--- src/rtl/rgb_pwm_gen.sv ---
// Three-channel RGB PWM generator with boundary-synchronised settings update.
// New duty/top values are staged on load and only become active on a period
// boundary, so a period always completes with the values it started with.
// Optional build macro: RGB_PWM_ACTIVE_LOW_EN inverts Red/Green/Blue for
// common-anode LEDs (reset level and duty=0 level become 1).
module rgb_pwm_gen #(
  parameter int unsigned CNT_W    = 8,
  parameter int unsigned PRESCALE = 1
) (
  input  logic             clk,
  input  logic             rst,
  input  logic             load,
  input  logic [CNT_W-1:0] duty_r,
  input  logic [CNT_W-1:0] duty_g,
  input  logic [CNT_W-1:0] duty_b,
  input  logic [CNT_W-1:0] top,
  output logic             pending,
  output logic             period_start,
  output logic             Red,
  output logic             Green,
  output logic             Blue
);

  localparam int unsigned     PreW    = (PRESCALE > 1) ? $clog2(PRESCALE) : 1;
  localparam logic [PreW-1:0] PreLast = PreW'(PRESCALE - 1);

`ifdef RGB_PWM_ACTIVE_LOW_EN
  localparam logic OutInv = 1'b1;
`else
  localparam logic OutInv = 1'b0;
`endif

  logic [PreW-1:0]  pre_cnt_q, pre_cnt_d;
  logic [CNT_W-1:0] pwm_cnt_q, pwm_cnt_d;
  logic [CNT_W-1:0] r_q, r_d, g_q, g_d, b_q, b_d, top_q, top_d;
  logic [CNT_W-1:0] stg_r_q, stg_r_d, stg_g_q, stg_g_d, stg_b_q, stg_b_d;
  logic [CNT_W-1:0] stg_top_q, stg_top_d;
  logic             pending_q, pending_d;
  logic             period_start_q, period_start_d;
  logic             red_q, red_d, green_q, green_d, blue_q, blue_d;
  logic             tick, boundary;

  assign tick     = (pre_cnt_q == PreLast);
  assign boundary = tick && (pwm_cnt_q == top_q);

  // Prescaler and period counter; the counter wraps to 0 on a boundary.
  always_comb begin
    pre_cnt_d      = tick ? '0 : pre_cnt_q + PreW'(1);
    pwm_cnt_d      = pwm_cnt_q;
    if (tick) begin
      pwm_cnt_d = boundary ? '0 : pwm_cnt_q + CNT_W'(1);
    end
    period_start_d = boundary;
  end

  // Staging and commit of settings; a load coinciding with a boundary bypasses staging.
  always_comb begin
    r_d       = r_q;
    g_d       = g_q;
    b_d       = b_q;
    top_d     = top_q;
    stg_r_d   = stg_r_q;
    stg_g_d   = stg_g_q;
    stg_b_d   = stg_b_q;
    stg_top_d = stg_top_q;
    pending_d = pending_q;
    if (load && boundary) begin
      r_d       = duty_r;
      g_d       = duty_g;
      b_d       = duty_b;
      top_d     = top;
      pending_d = 1'b0;
    end else if (load) begin
      stg_r_d   = duty_r;
      stg_g_d   = duty_g;
      stg_b_d   = duty_b;
      stg_top_d = top;
      pending_d = 1'b1;
    end else if (boundary && pending_q) begin
      r_d       = stg_r_q;
      g_d       = stg_g_q;
      b_d       = stg_b_q;
      top_d     = stg_top_q;
      pending_d = 1'b0;
    end
  end

  // Duty compare against the current count; outputs are registered (one clk lag).
  always_comb begin
    red_d   = (pwm_cnt_q < r_q) ^ OutInv;
    green_d = (pwm_cnt_q < g_q) ^ OutInv;
    blue_d  = (pwm_cnt_q < b_q) ^ OutInv;
  end

  // State registers with asynchronous clear to the reset state.
  always_ff @(posedge clk or posedge rst) begin
    if (rst) begin
      pre_cnt_q      <= '0;
      pwm_cnt_q      <= '0;
      r_q            <= '0;
      g_q            <= '0;
      b_q            <= '0;
      top_q          <= '1;
      stg_r_q        <= '0;
      stg_g_q        <= '0;
      stg_b_q        <= '0;
      stg_top_q      <= '0;
      pending_q      <= 1'b0;
      period_start_q <= 1'b0;
      red_q          <= OutInv;
      green_q        <= OutInv;
      blue_q         <= OutInv;
    end else begin
      pre_cnt_q      <= pre_cnt_d;
      pwm_cnt_q      <= pwm_cnt_d;
      r_q            <= r_d;
      g_q            <= g_d;
      b_q            <= b_d;
      top_q          <= top_d;
      stg_r_q        <= stg_r_d;
      stg_g_q        <= stg_g_d;
      stg_b_q        <= stg_b_d;
      stg_top_q      <= stg_top_d;
      pending_q      <= pending_d;
      period_start_q <= period_start_d;
      red_q          <= red_d;
      green_q        <= green_d;
      blue_q         <= blue_d;
    end
  end

  assign pending      = pending_q;
  assign period_start = period_start_q;
  assign Red          = red_q;
  assign Green        = green_q;
  assign Blue         = blue_q;

endmodule

--- config.mk ---
export PLATFORM = asap7
export DESIGN_NAME = rgb_pwm_gen
export DESIGN_NICKNAME = d
export VERILOG_FILES = /design/src/rtl/rgb_pwm_gen.sv
export SDC_FILE = /design/constraint.sdc
export NUM_CORES = 1
export LEC_CHECK = 0
export BUFFER_PORTS_ARGS = -buffer_cell BUFx2_ASAP7_75t_R
export CORE_UTILIZATION = 25
export CORNER = TC
export CTS_CLUSTER_DIAMETER = 5
export DETAILED_ROUTE_END_ITERATION = 7
export RECOVER_POWER = 50
export SYNTH_ARGS = -nofsm -noshare
export SYNTH_HDL_FRONTEND = slang
export SYNTH_SLANG_ARGS = --single-unit
--- constraint.sdc ---
# times in ps, capacitances in fF
create_clock -name clk -period 730 [get_ports clk]
set_input_delay 146 -clock clk [delete_from_list [all_inputs] [get_ports clk]]
set_output_delay 146 -clock clk [all_outputs]
set_load 1 [all_outputs]
--- asap7_excerpts/config.mk ---
# Excerpt of asap7/config.mk
# The design's config.mk overrides what is set with ?=.
export DONT_USE_CELLS          = *x1p*_ASAP7* *xp*_ASAP7*
export DONT_USE_CELLS          += SDF* ICG*
export MIN_ROUTING_LAYER       ?= M2
export MIN_CLK_ROUTING_LAYER   ?= M4
export MAX_ROUTING_LAYER       ?= M7
--- asap7_excerpts/tech.lef ---
# Excerpt of asap7/lef/asap7_tech_1x_201209.lef
LAYER M1
  TYPE ROUTING ;
  DIRECTION VERTICAL ;
  PITCH 0.036 ;
  WIDTH 0.018 ;
END M1
LAYER M2
  TYPE ROUTING ;
  DIRECTION HORIZONTAL ;
  WIDTH 0.018 ;
  PITCH 0.045 0.036 ;
END M2
LAYER M3
  TYPE ROUTING ;
  DIRECTION VERTICAL ;
  PITCH 0.036 ;
  WIDTH 0.018 ;
END M3
LAYER M4
  TYPE ROUTING ;
  DIRECTION HORIZONTAL ;
  PITCH 0.048 ;
  WIDTH 0.024 ;
END M4
LAYER M5
  TYPE ROUTING ;
  DIRECTION VERTICAL ;
  PITCH 0.048 ;
  WIDTH 0.024 ;
END M5
LAYER M6
  TYPE ROUTING ;
  DIRECTION HORIZONTAL ;
  PITCH 0.064 ;
  WIDTH 0.032 ;
END M6
LAYER M7
  TYPE ROUTING ;
  DIRECTION VERTICAL ;
  PITCH 0.064 ;
  WIDTH 0.032 ;
  TYPE ROUTING ;
  DIRECTION VERTICAL ;
END M7
# Excerpt of asap7/lef/asap7sc7p5t_28_R_1x_220121a.lef
SITE asap7sc7p5t
  CLASS CORE ;
  SIZE 0.054 BY 0.270 ;
END asap7sc7p5t
--- asap7_excerpts/setRC.tcl ---
# Excerpt of asap7/setRC.tcl
# kohm/um and fF/um, for estimates until the routed wires are extracted.
set_layer_rc -layer M2 -resistance 4.62311E-02 -capacitance 1.84542E-01
set_layer_rc -layer M3 -resistance 3.63251E-02 -capacitance 1.53955E-01
set_layer_rc -layer M4 -resistance 2.03083E-02 -capacitance 1.89434E-01
set_layer_rc -layer M5 -resistance 1.93005E-02 -capacitance 1.71593E-01
set_layer_rc -layer M6 -resistance 1.18619E-02 -capacitance 1.76146E-01
set_layer_rc -layer M7 -resistance 1.25311E-02 -capacitance 1.47030E-01
set_wire_rc -signal -resistance 3.23151E-02 -capacitance 1.73323E-01
set_wire_rc -clock -resistance 5.13971E-02 -capacitance 1.44549E-01
--- asap7_excerpts/cells.lib ---
/* Parts of the Liberty data used for synthesis and timing (excerpt, values as in the source).
   Cells: for some kinds of gate, the type with the most instances after synthesis of the first run.
   Some cells of the worst setup path after synthesis of the first run are included. Delay tables
   are given for some arcs of that path. Where several tables fit an arc's edges, the slowest sets
   its delay; tables that set no delay on this path are left out. All files have the units and
   conditions of the first. Everything else is left out. */
/* asap7/lib/NLDM/asap7sc7p5t_AO_RVT_TT_nldm_211120.lib.gz */
library (asap7sc7p5t_AO_RVT_TT_nldm_211120) {
  delay_model : table_lookup;
  capacitive_load_unit (1,ff);
  leakage_power_unit : "1pW";
  time_unit : "1ps";
  voltage_unit : "1V";
  nom_temperature : 25;
  nom_voltage : 0.7;
  operating_conditions (PVT_0P7V_25C) {
    process : 1;
    temperature : 25;
    voltage : 0.7;
  }
  lu_table_template (delay_template_7x7_x1) {
    variable_1 : input_net_transition;
    variable_2 : total_output_net_capacitance;
  }
  cell (AO21x1_ASAP7_75t_R) {
    area : 0.08748;
    pin (Y) {
      direction : output;
      function : "(A1 * A2) + (B)";
      timing () {
        related_pin : "B";
        timing_sense : positive_unate;
        timing_type : combinational;
        when : "(!A1 * A2)";
        cell_fall (delay_template_7x7_x1) {
          index_1 ("5, 10, 20, 40, 80, 160, 320");
          index_2 ("0.72, 1.44, 2.88, 5.76, 11.52, 23.04, 46.08");
          values ( \
            "20.81, 23.8612, 29.1279, 38.7999, 57.5879, 94.9455, 169.559", \
            "22.0584, 25.1099, 30.3734, 40.0511, 58.8442, 96.2096, 170.819", \
            "24.6174, 27.6486, 32.9208, 42.6057, 61.4042, 98.7667, 173.379", \
            "28.9417, 32.0751, 37.433, 47.1668, 65.987, 103.329, 177.942", \
            "35.149, 38.4277, 43.9538, 53.8348, 72.8262, 110.203, 184.794", \
            "44.1108, 47.6239, 53.3742, 63.4855, 82.4563, 120.003, 194.66", \
            "57.3373, 61.3034, 67.5283, 77.9373, 96.9572, 134.506, 209.271" \
          );
        }
      }
    }
    pin (A1) {
      direction : input;
      capacitance : 0.556025;
    }
    pin (A2) {
      direction : input;
      capacitance : 0.57002;
    }
    pin (B) {
      direction : input;
      capacitance : 0.570737;
    }
  }
}
/* asap7/lib/NLDM/asap7sc7p5t_INVBUF_RVT_TT_nldm_220122.lib.gz */
library (asap7sc7p5t_INVBUF_RVT_TT_nldm_211120) {
  lu_table_template (delay_template_7x7_x1) {
    variable_1 : input_net_transition;
    variable_2 : total_output_net_capacitance;
  }
  cell (INVx1_ASAP7_75t_R) {
    area : 0.04374;
    leakage_power () {
      value : 51.1588;
    }
    pin (Y) {
      direction : output;
      function : "!A";
      timing () {
        related_pin : "A";
        timing_sense : negative_unate;
        timing_type : combinational;
        cell_fall (delay_template_7x7_x1) {
          index_1 ("5, 10, 20, 40, 80, 160, 320");
          index_2 ("0.72, 1.44, 2.88, 5.76, 11.52, 23.04, 46.08");
          values ( \
            "6.00518, 8.39622, 13.0781, 22.4237, 41.1426, 78.379, 153.031", \
            "7.71302, 10.1596, 14.8368, 24.1492, 42.761, 80.0613, 154.617", \
            "10.1061, 13.3743, 18.4017, 27.697, 46.399, 83.5346, 158.105", \
            "13.269, 17.8226, 24.5832, 35.049, 53.655, 90.7296, 165.181", \
            "17.3575, 23.7179, 33.1966, 47.1425, 68.0362, 105.158, 179.514", \
            "22.5185, 31.2389, 44.3655, 63.7283, 92.1292, 134.491, 208.906", \
            "28.6074, 40.4989, 58.5851, 85.3283, 124.678, 182.428, 267.697" \
          );
        }
      }
    }
    pin (A) {
      direction : input;
      capacitance : 0.619928;
    }
  }
}
/* asap7/lib/NLDM/asap7sc7p5t_OA_RVT_TT_nldm_211120.lib.gz */
library (asap7sc7p5t_OA_RVT_TT_nldm_211120) {
  cell (OA21x2_ASAP7_75t_R) {
    area : 0.10206;
    leakage_power () {
      value : 177.822;
    }
    pin (Y) {
      direction : output;
      function : "(A1 * B) + (A2 * B)";
    }
    pin (A1) {
      direction : input;
      capacitance : 0.554684;
    }
    pin (A2) {
      direction : input;
      capacitance : 0.584891;
    }
    pin (B) {
      direction : input;
      capacitance : 0.572654;
    }
  }
}
/* asap7/lib/NLDM/asap7sc7p5t_SEQ_RVT_TT_nldm_220123.lib */
library (asap7sc7p5t_SEQ_RVT_TT_nldm_220123) {
  cell (DFFASRHQNx1_ASAP7_75t_R) {
    area : 0.37908;
    leakage_power () {
      value : 288.555;
    }
    pin (QN) {
      direction : output;
      function : "IQN";
    }
    pin (CLK) {
      direction : input;
      capacitance : 0.462899;
    }
    pin (D) {
      direction : input;
      capacitance : 0.561679;
    }
    pin (RESETN) {
      direction : input;
      capacitance : 0.73979;
    }
    pin (SETN) {
      direction : input;
      capacitance : 1.07945;
    }
    ff (IQN,IQNN) {
      clear : "!SETN";
      clocked_on : "CLK";
      next_state : "!D";
      preset : "!RESETN";
    }
  }
}
/* asap7/lib/NLDM/asap7sc7p5t_SIMPLE_RVT_TT_nldm_211120.lib.gz */
library (asap7sc7p5t_SIMPLE_RVT_TT_nldm_211120) {
  cell (NAND2x1_ASAP7_75t_R) {
    area : 0.08748;
    leakage_power () {
      value : 91.2355;
    }
    pin (Y) {
      direction : output;
      function : "(!A) + (!B)";
    }
    pin (A) {
      direction : input;
      capacitance : 0.990183;
    }
    pin (B) {
      direction : input;
      capacitance : 0.990331;
    }
  }
}
### Cells and area after synthesis of the first run, for the excerpt's cell types

Cells by type:

| cell type | number | area of all instances (µm²) |
|---|---|---|
| DFFASRHQNx1 | 77 | 29.189 |
| NAND2x1 | 69 | 6.036 |
| OA21x2 | 65 | 6.634 |
| INVx1 | 16 | 0.700 |
| AO21x1 | 3 | 0.262 |
| other types (23) | 118 | 15.630 |
| all cells | 348 | 58.451 |

### Worst setup path after synthesis of the first run, arc by arc

Ideal clock, no wire load.

| launch | value |
|---|---|
| path type | input to register |
| input arrival | 146.0 ps |

Arcs:

| cell type | timing arc | edges | slew at the input (ps) | fanout | output load (fF) | cell delay (ps) |
|---|---|---|---|---|---|---|
| BUFx2 | A -> Y | rise -> rise | 0.0 | 9 | 6.23 | 25.6 |
| INVx1 | A -> Y | rise -> fall | 30.9 | 1 | 0.57 | 11.0 |
| AO21x1 | B -> Y | fall -> fall | 11.6 | 1 | 1.20 | 24.5 |
| BUFx6f | A -> Y | fall -> fall | 13.0 | 10 | 14.59 | 26.6 |
| BUFx12f | A -> Y | fall -> fall | 21.3 | 10 | 9.90 | 23.7 |
| NAND2x1 | B -> Y | fall -> rise | 11.4 | 1 | 0.57 | 10.0 |
| OA21x2 | B -> Y | rise -> rise | 16.8 | 1 | 0.56 | 22.3 |

| at the end point | value |
|---|---|
| data arrival time | 289.6 ps |
| data required time | 711.2 ps |
| slack | 421.6 ps |

==> results of run 1 <==
[final cells by class]
| cell class | instances | area share, % |
|---|---|---|
| Multi-Input combinational cell | 232 | 38.0 |
| Clock buffer | 14 | 2.46 |
| Sequential cell | 77 | 43.6 |
| Inverter | 16 | 1.05 |
| Clock inverter | 2 | 0.239 |
| Tie cell | 77 | 5.03 |
| Tap cell | 112 | 4.88 |
| Timing Repair Buffer | 43 | 4.75 |
[registers in the layout, summed over array words and instances, names as in the netlist]
register / flops
g_q: 8
top_q: 8
stg_g_q: 8
r_q: 8
period_start: 1
Blue: 1
stg_r_q: 8
b_q: 8
pwm_cnt_q: 8
Green: 1
stg_top_q: 8
pending: 1
Red: 1
stg_b_q: 8
[per-stage QoR]
| step | utilization [%] | hold WS [ps] | worst slack (ps) |
|---|---|---|---|
| after floorplan | - | 54.5 | 278 |
| after global placement | 28.3 | 57.4 | 304 |
| after detailed placement | 28.3 | 57.4 | 300 |
| after CTS | 29.1 | 56.7 | 346 |
| after global routing | 29.1 | 57.7 | 285 |
| final | 29.1 | 56.0 | 310 |
[kinds of logic after synthesis]
group	Yosys count	synth area share, %
other	1	0.0748
buffers and inverters	38	6.46
AOI/OAI and AO/OA	120	24.6
and+or+nand+nor	93	14.0
DFF	77	49.9
xor gates and xnor gates	12	3.39
adders and majority gates	7	1.57
[cells in the mapped netlist]
| cell | number | area, um2 |
|---|---|---|
| OA21x2 | 65 | 6.63 |
| AO221x1 | 2 | 0.292 |
| OA211x2 | 2 | 0.233 |
| OR4x1 | 1 | 0.102 |
| AO22x1 | 4 | 0.525 |
| MAJx2 | 7 | 0.919 |
| OR3x1 | 3 | 0.262 |
| DFFASRHQNx1 | 77 | 29.2 |
| OAI22x1 | 32 | 4.67 |
| OR2x2 | 4 | 0.350 |
| BUFx2 | 11 | 0.802 |
| XNOR2x1 | 4 | 0.700 |
| AND4x1 | 2 | 0.204 |
| INVx1 | 16 | 0.700 |
| AOI21x1 | 1 | 0.117 |
| OAI21x1 | 2 | 0.233 |
| XOR2x2 | 1 | 0.160 |
| BUFx4f | 1 | 0.117 |
| AO21x1 | 3 | 0.262 |
| OA222x2 | 3 | 0.525 |
| TIEHIx1 | 1 | 0.0437 |
| OA22x2 | 6 | 0.875 |
| BUFx6f | 4 | 0.583 |
| AND3x1 | 5 | 0.437 |
| BUFx12f | 6 | 1.57 |
| NAND2x1 | 69 | 6.04 |
| XNOR2x2 | 7 | 1.12 |
| AND2x2 | 9 | 0.787 |
[routing by layer]
layer	wire [um]	vias up	share of wire [%]
M3	564	138	52
M7	0	-	0
M2	434	2131	40
M6	0	0	0
M5	29	0	2.7
M1	-	1339	-
M4	64	36	5.9
[final timing paths]
check                        startpoint           end  depth (start not counted)
hold reg to reg                  b_q[0]        b_q[0]                          1
max in group clk           pwm_cnt_q[6]    stg_r_q[4]                          5
setup reg to reg           pwm_cnt_q[6]    stg_r_q[4]                          5
min in group asynchronous           rst  stg_top_q[0]                          2
setup / recovery                    rst      top_q[6]                          3
hold / removal                   b_q[0]        b_q[0]                          1
[power breakdown]
group          internal [W]  leakage, nW  switching [W]
logic             0.0000141         32.1      0.0000170
registers          0.000108         15.0     0.00000339
clock network     0.0000420         2.24      0.0000428
==> flow_metrics.env, run 1 <==
export IMPL_start_util_pct=25.4
export IMPL_grt_max_degree=50
export IMPL_finalCritPeriodShare_pct=57.6
export IMPL_cts_hold_buf=0
export IMPL_violations="capacitance limit, slew limit"
export IMPL_grt_m3_usage_pct=9.42
export IMPL_seq_area_frac_synth_pct=49.9
export IMPL_clk_path_buf_depth=2
export IMPL_dieArea_um2=299
export IMPL_clk_pin_slew_ps=22
export IMPL_core_area_um2=230
export IMPL_relSlewSlack_pct=-38.3
export IMPL_postCtsSetupBuffers=0
export IMPL_setup_tns_ps=0
export IMPL_cp_required_ps=781
export IMPL_pin_count=40
export IMPL_layoutNonFillerInstCount=573
export IMPL_syn_to_final_growth_pct=14.6
export IMPL_multi_input_area_um2=25.5
export IMPL_critPathSlowestCell="INVx1"
export IMPL_n_fill_cell=1049
export IMPL_h_tree_depth=3
export IMPL_grtUsagem2_pct=10.0
export IMPL_cts_num_sinks=77
export IMPL_postPlaceCellArea_um2=65.2
export IMPL_place_congestion=0.518
export IMPL_grt_pass1_vias=3456
export IMPL_cp_arrival_ps=471
export IMPL_worstPathCellList="BUFx2 > INVx1 > BUFx2"
export IMPL_clkLatencyLatePin_ps=64
export IMPL_grt_busiest_layer="M2"
export IMPL_worst_pin_slew_ps=442
export IMPL_place_inst=557
export IMPL_drt_vias_per_instance=6.36
export IMPL_diodes=0
export IMPL_yosysWarningCount=1
export IMPL_final_cell_mix="DFFASRHQNx1 (77), TIEHIx1 (77), NAND2x1 (69)"
export IMPL_drc=0
export IMPL_cts_buffers=9
export IMPL_grtUsagem4_pct=1.52
export IMPL_setup_viol=0
export IMPL_min_period_ps=420
export IMPL_rows=56
export IMPL_end_kind="asynchronous set/reset pin"
export IMPL_die_h_um=17.3
export IMPL_drv_cap=1
export IMPL_crit_type="in -> async"
export IMPL_powerDensity_nw_per_um2=3400
export IMPL_seq_area_um2=29.2
export IMPL_finClkSkew_ps=4.99
export IMPL_max_stage_delay_ps=182
export IMPL_fmax_mhz=2380
export IMPL_via_count=3644
export IMPL_cts_tree="done"
export IMPL_synth_avg_cell_area_um2=0.168
export IMPL_netlist_area_um2=58.5
export IMPL_routedWlPerCell_um=1.91
export IMPL_r2r_slack_ps=335
export IMPL_ys_ff_latch=77
export IMPL_final_max_slew_viol_count=50
export IMPL_cp_top_family="buffers and inverters"
export IMPL_status="finished, violations left"
export IMPL_peakVddDrop_mv=0.826
export IMPL_grt_pass1_wl_um=1750
export IMPL_grtUsageTotal_pct=4.59
export IMPL_root_buffer="BUFx4"
export IMPL_cp_max_fo=49
export IMPL_power_w=0.000227
export IMPL_wirelength_um=1090
export IMPL_ys_types=28
export IMPL_syn_inst=348
export IMPL_grt_setup_unrepaired="no"
export IMPL_final_hold_violation_count=0
export IMPL_cp_start_kind="input pin"
export IMPL_drive_above_1_share_pct=35.6
export IMPL_gr_total_overflow=0
export IMPL_power_leakage_nw=49.3
export IMPL_io_buffers=39
export IMPL_hp_class="reg -> reg"
export IMPL_cts_resized=0
export IMPL_die_w_um=17.3
export IMPL_drtIter0Drc=88
export IMPL_finalInstanceArea_um2=67.0
export IMPL_final_nets=491
export IMPL_dr_pass1_iters=3
export IMPL_dp_hpwl_um=777
export IMPL_crit_top_cell="BUFx2"
export IMPL_cp_num_buf_inv=3
export IMPL_final_antenna_net_count=0
Power figures use the tool's default switching activity.
==> run 2, diff against run 1 <==
clock period = 400 ps   (was 730 ps; I/O delays follow)
==> flow_metrics.env, run 2 (same netlist as run 1, synthesis figures left out) <==
export IMPL_end_kind="flop"
export IMPL_grtUsagem2_pct=10.4
export IMPL_cts_num_sinks=77
export IMPL_wirelength_um=1100
export IMPL_grt_pass1_vias=3478
export IMPL_grt_busiest_layer="M2"
export IMPL_gr_total_overflow=0
export IMPL_final_cell_mix="DFFASRHQNx1 (77), TIEHIx1 (77), NAND2x1 (69)"
export IMPL_crit_type="reg -> reg"
export IMPL_setup_tns_ps=0
export IMPL_dieArea_um2=299
export IMPL_drc=0
export IMPL_seq_area_um2=29.2
export IMPL_finalInstanceArea_um2=67.2
export IMPL_relSlewSlack_pct=2.56
export IMPL_syn_to_final_growth_pct=14.9
export IMPL_cp_required_ps=444
export IMPL_drv_cap=0
export IMPL_place_congestion=0.541
export IMPL_status="finished clean"
export IMPL_core_area_um2=230
export IMPL_final_nets=493
export IMPL_hold_ws_ps=36.7
export IMPL_clkLatencyLatePin_ps=64
export IMPL_finalCritPeriodShare_pct=80.5
export IMPL_h_tree_depth=3
export IMPL_final_max_slew_viol_count=0
export IMPL_drtIter0Drc=53
export IMPL_setup_viol=0
export IMPL_cts_hold_buf=0
export IMPL_die_w_um=17.3
export IMPL_grtUsagem4_pct=1.15
export IMPL_final_antenna_net_count=0
export IMPL_peakVddDrop_mv=1.55
export IMPL_n_fill_cell=1027
export IMPL_cp_arrival_ps=366
export IMPL_io_buffers=39
export IMPL_dp_hpwl_um=778
export IMPL_grt_m3_usage_pct=8.80
export IMPL_routedWlPerCell_um=1.92
export IMPL_finClkSkew_ps=4.21
export IMPL_worst_pin_slew_ps=312
export IMPL_powerDensity_nw_per_um2=6100
export IMPL_wl_m3_um=546
export IMPL_grt_pass1_wl_um=1770
export IMPL_cts_tree="done"
export IMPL_via_count=3699
export IMPL_power_leakage_nw=49.9
export IMPL_grt_setup_unrepaired="no"
export IMPL_hp_class="in -> reg"
export IMPL_clk_pin_slew_ps=25
export IMPL_drt_vias_per_instance=6.43
export IMPL_drive_above_1_share_pct=35.9
export IMPL_clk_path_buf_depth=2
export IMPL_rows=56
export IMPL_m2_length_um=443
export IMPL_cp_start_kind="flop"
export IMPL_grt_max_degree=65
export IMPL_fmax_mhz=3110
export IMPL_root_buffer="BUFx4"
export IMPL_postCtsSetupBuffers=0
export IMPL_grtUsageTotal_pct=4.61
export IMPL_multi_input_area_um2=25.5
export IMPL_cts_resized=0
export IMPL_cts_buffers=9
export IMPL_start_util_pct=25.4
export IMPL_cp_max_fo=17
export IMPL_pin_count=40
export IMPL_diodes=0
export IMPL_dr_pass1_iters=4
export IMPL_postPlaceCellArea_um2=65.5
export IMPL_final_hold_violation_count=0
export IMPL_die_h_um=17.3
export IMPL_wl_m4_um=62
export IMPL_min_period_ps=322
-- run 2: worst paths after layout --
check                             start            to  slack [ps]  depth (start not counted)
setup / recovery           pwm_cnt_q[4]        g_q[5]          78                          5
hold reg to reg                  g_q[0]        g_q[0]          57                          1
hold / removal                   top[4]  stg_top_q[4]          37                          2
max in group asynchronous           rst           Red         110                          3
setup reg to reg           pwm_cnt_q[4]        g_q[5]          78                          5
min in group asynchronous           rst  stg_top_q[4]          90                          2
-- run 2: metrics by stage --
step | setup slack (ps) | total power, W | utilization, % | std cells
6_report | 78.1 | 0.000410 | 29.2 | 575
2_1_floorplan | 13.6 | 0.000257 | - | 424
3_5_place_dp | 85.0 | 0.000266 | 28.5 | 559
3_3_place_gp | 91.5 | 0.000265 | 28.5 | 559
5_1_grt | 69.3 | 0.000424 | 29.2 | 575
4_1_cts | 85.5 | 0.000414 | 29.2 | 575
-- run 2: routing by layer --
layer / up-vias / part of all wire, %
M6: 0 / 0
M3: 153 / 49
M7: - / 0
M1: 1342 / -
M4: 42 / 5.6
M2: 2162 / 40
M5: 0 / 4.6
-- run 2: final cells by class --
cell class,count,share of cell area (%)
inverter,16,1.04
tie,77,5.01
tap,112,4.86
sequential,77,43.4
timing repair buffer,45,5.16
clock inverter,4,0.543
clock buffer,12,2.04
multi-input combinational,232,37.9
-- run 2: power by group --
part	switching, W	leakage (nW)	internal [W]
Combinational	0.0000310	32.8	0.0000258
Sequential	0.00000607	15.0	0.000197
Clock	0.0000829	2.12	0.0000668
-- run 2: critical path: stages (launching register included) --
cell and delay [ps]:
DFFASRHQNx1 79, XNOR2x2 43, AND4x1 23, OA211x2 74
BUFx6f 48, OAI22x1 19
==> run 3, diff against run 2 <==
clock period = 320 ps   (was 400 ps; I/O delays follow)
==> flow_metrics.env, run 3 (same netlist as run 1, synthesis figures left out) <==
export IMPL_power_leakage_nw=50.7
export IMPL_final_hold_violation_count=0
export IMPL_drive_above_1_share_pct=36.9
export IMPL_core_area_um2=230
export IMPL_fmax_mhz=3220
export IMPL_crit_start="pwm_cnt_q[6]"
export IMPL_min_to="stg_r_q[7]"
export IMPL_wl_m4_um=74
export IMPL_dieArea_um2=299
export IMPL_drtIter0Drc=58
export IMPL_final_nets=501
export IMPL_cp_start_kind="flop"
export IMPL_diodes=0
export IMPL_cts_buffers=9
export IMPL_clk_path_buf_depth=2
export IMPL_via_count=3683
export IMPL_critPathSlowestCell="DFFASRHQNx1"
export IMPL_dp_hpwl_um=808
export IMPL_grtUsageTotal_pct=4.69
export IMPL_seq_area_um2=29.2
export IMPL_drc=0
export IMPL_peakVddDrop_mv=2.09
export IMPL_finClkSkew_ps=4.19
export IMPL_drt_vias_per_instance=6.32
export IMPL_die_h_um=17.3
export IMPL_final_max_slew_viol_count=0
export IMPL_hold_ws_ps=21.8
export IMPL_pin_count=40
export IMPL_clkLatencyLatePin_ps=64
export IMPL_wirelength_um=1120
export IMPL_hold_depth=2
export IMPL_grt_max_degree=49
export IMPL_worstPathCellList="XNOR2x1 > AND4x1 > AO21x2 > BUFx6f > OA21x2"
export IMPL_path_depth=5
export IMPL_cts_resized=0
export IMPL_n_fill_cell=1045
export IMPL_m2_length_um=443
export IMPL_setup_tns_ps=0
export IMPL_rr_endpoint="stg_r_q[4]"
export IMPL_start_util_pct=25.4
export IMPL_powerDensity_nw_per_um2=7630
export IMPL_relSlewSlack_pct=12.6
export IMPL_cts_hold_buf=0
export IMPL_cp_required_ps=365
export IMPL_grt_pass1_vias=3482
export IMPL_min_period_ps=311
export IMPL_multi_input_area_um2=25.5
export IMPL_routedWlPerCell_um=1.92
export IMPL_die_w_um=17.3
export IMPL_end_kind="flop"
export IMPL_cp_max_fo=48
export IMPL_dr_pass1_iters=3
export IMPL_grt_setup_unrepaired="no"
export IMPL_root_buffer="BUFx4"
export IMPL_postCtsSetupBuffers=0
export IMPL_syn_to_final_growth_pct=16.1
export IMPL_setup_viol=0
export IMPL_clk_pin_slew_ps=24
export IMPL_rows=56
export IMPL_worst_pin_slew_ps=280
export IMPL_max_stage_delay_ps=82
export IMPL_cp_num_buf_inv=1
export IMPL_finalInstanceArea_um2=67.9
export IMPL_hp_class="in -> reg"
export IMPL_postPlaceCellArea_um2=66.2
export IMPL_cts_num_sinks=77
export IMPL_cp_arrival_ps=356
export IMPL_cp_top_family="flip-flops"
export IMPL_hp_start="duty_r[7]"
export IMPL_reg2reg_depth=5
export IMPL_status="finished clean"
export IMPL_drv_cap=0
export IMPL_wl_m3_um=559
export IMPL_place_congestion=0.547
export IMPL_final_antenna_net_count=0
export IMPL_gr_total_overflow=0
export IMPL_rr_startpoint="pwm_cnt_q[6]"
export IMPL_crit_type="reg -> reg"
export IMPL_h_tree_depth=3
export IMPL_final_cell_mix="DFFASRHQNx1 (77), TIEHIx1 (77), NAND2x1 (69)"
export IMPL_finalCritPeriodShare_pct=97.2
export IMPL_cts_tree="done"
export IMPL_io_buffers=39
export IMPL_grt_pass1_wl_um=1800
export IMPL_r2r_slack_ps=9
-- run 3: cell type report --
type	count	share of cell area, %
sequential	77	43.0
multi-input combinational	232	37.5
timing repair buffer	53	6.04
tie	77	4.96
tap	112	4.81
clock buffer	14	2.43
inverter	16	1.03
clock inverter	2	0.236
-- run 3: how the worst max path moves through the flow --
stage                 endpoint  slack, ps
floorplan               r_q[4]         63
global placement    stg_g_q[1]         41
detailed placement  stg_g_q[1]         37
CTS                 stg_g_q[1]         32
global route        stg_r_q[4]          4
finish              stg_r_q[4]          9
-- run 3: power breakdown --
group | internal (W) | leakage [nW] | switching (W)
clock | 0.0000957 | 2.24 | 0.0000958
sequential | 0.000246 | 15.0 | 0.00000768
combinational | 0.0000335 | 33.5 | 0.0000392
total | 0.000375 | 50.7 | 0.000143
-- run 3: stage by stage --
step / power (W) / utilization (%) / setup slack (ps) / cells
2_1_floorplan: 0.000321 / - / 62.9 / 424
3_3_place_gp: 0.000333 / 28.7 / 41.0 / 567
3_5_place_dp: 0.000334 / 28.7 / 36.5 / 567
4_1_cts: 0.000522 / 29.5 / 32.3 / 583
5_1_grt: 0.000535 / 29.5 / 3.55 / 583
6_report: 0.000518 / 29.5 / 8.98 / 583
-- run 3: layer usage --
layer	vias to the layer above	GRT usage (%)
M7	-	0
M6	0	0
M5	2	1.59
M4	39	1.71
M3	173	9.07
M2	2108	10.7
M1	1361	-
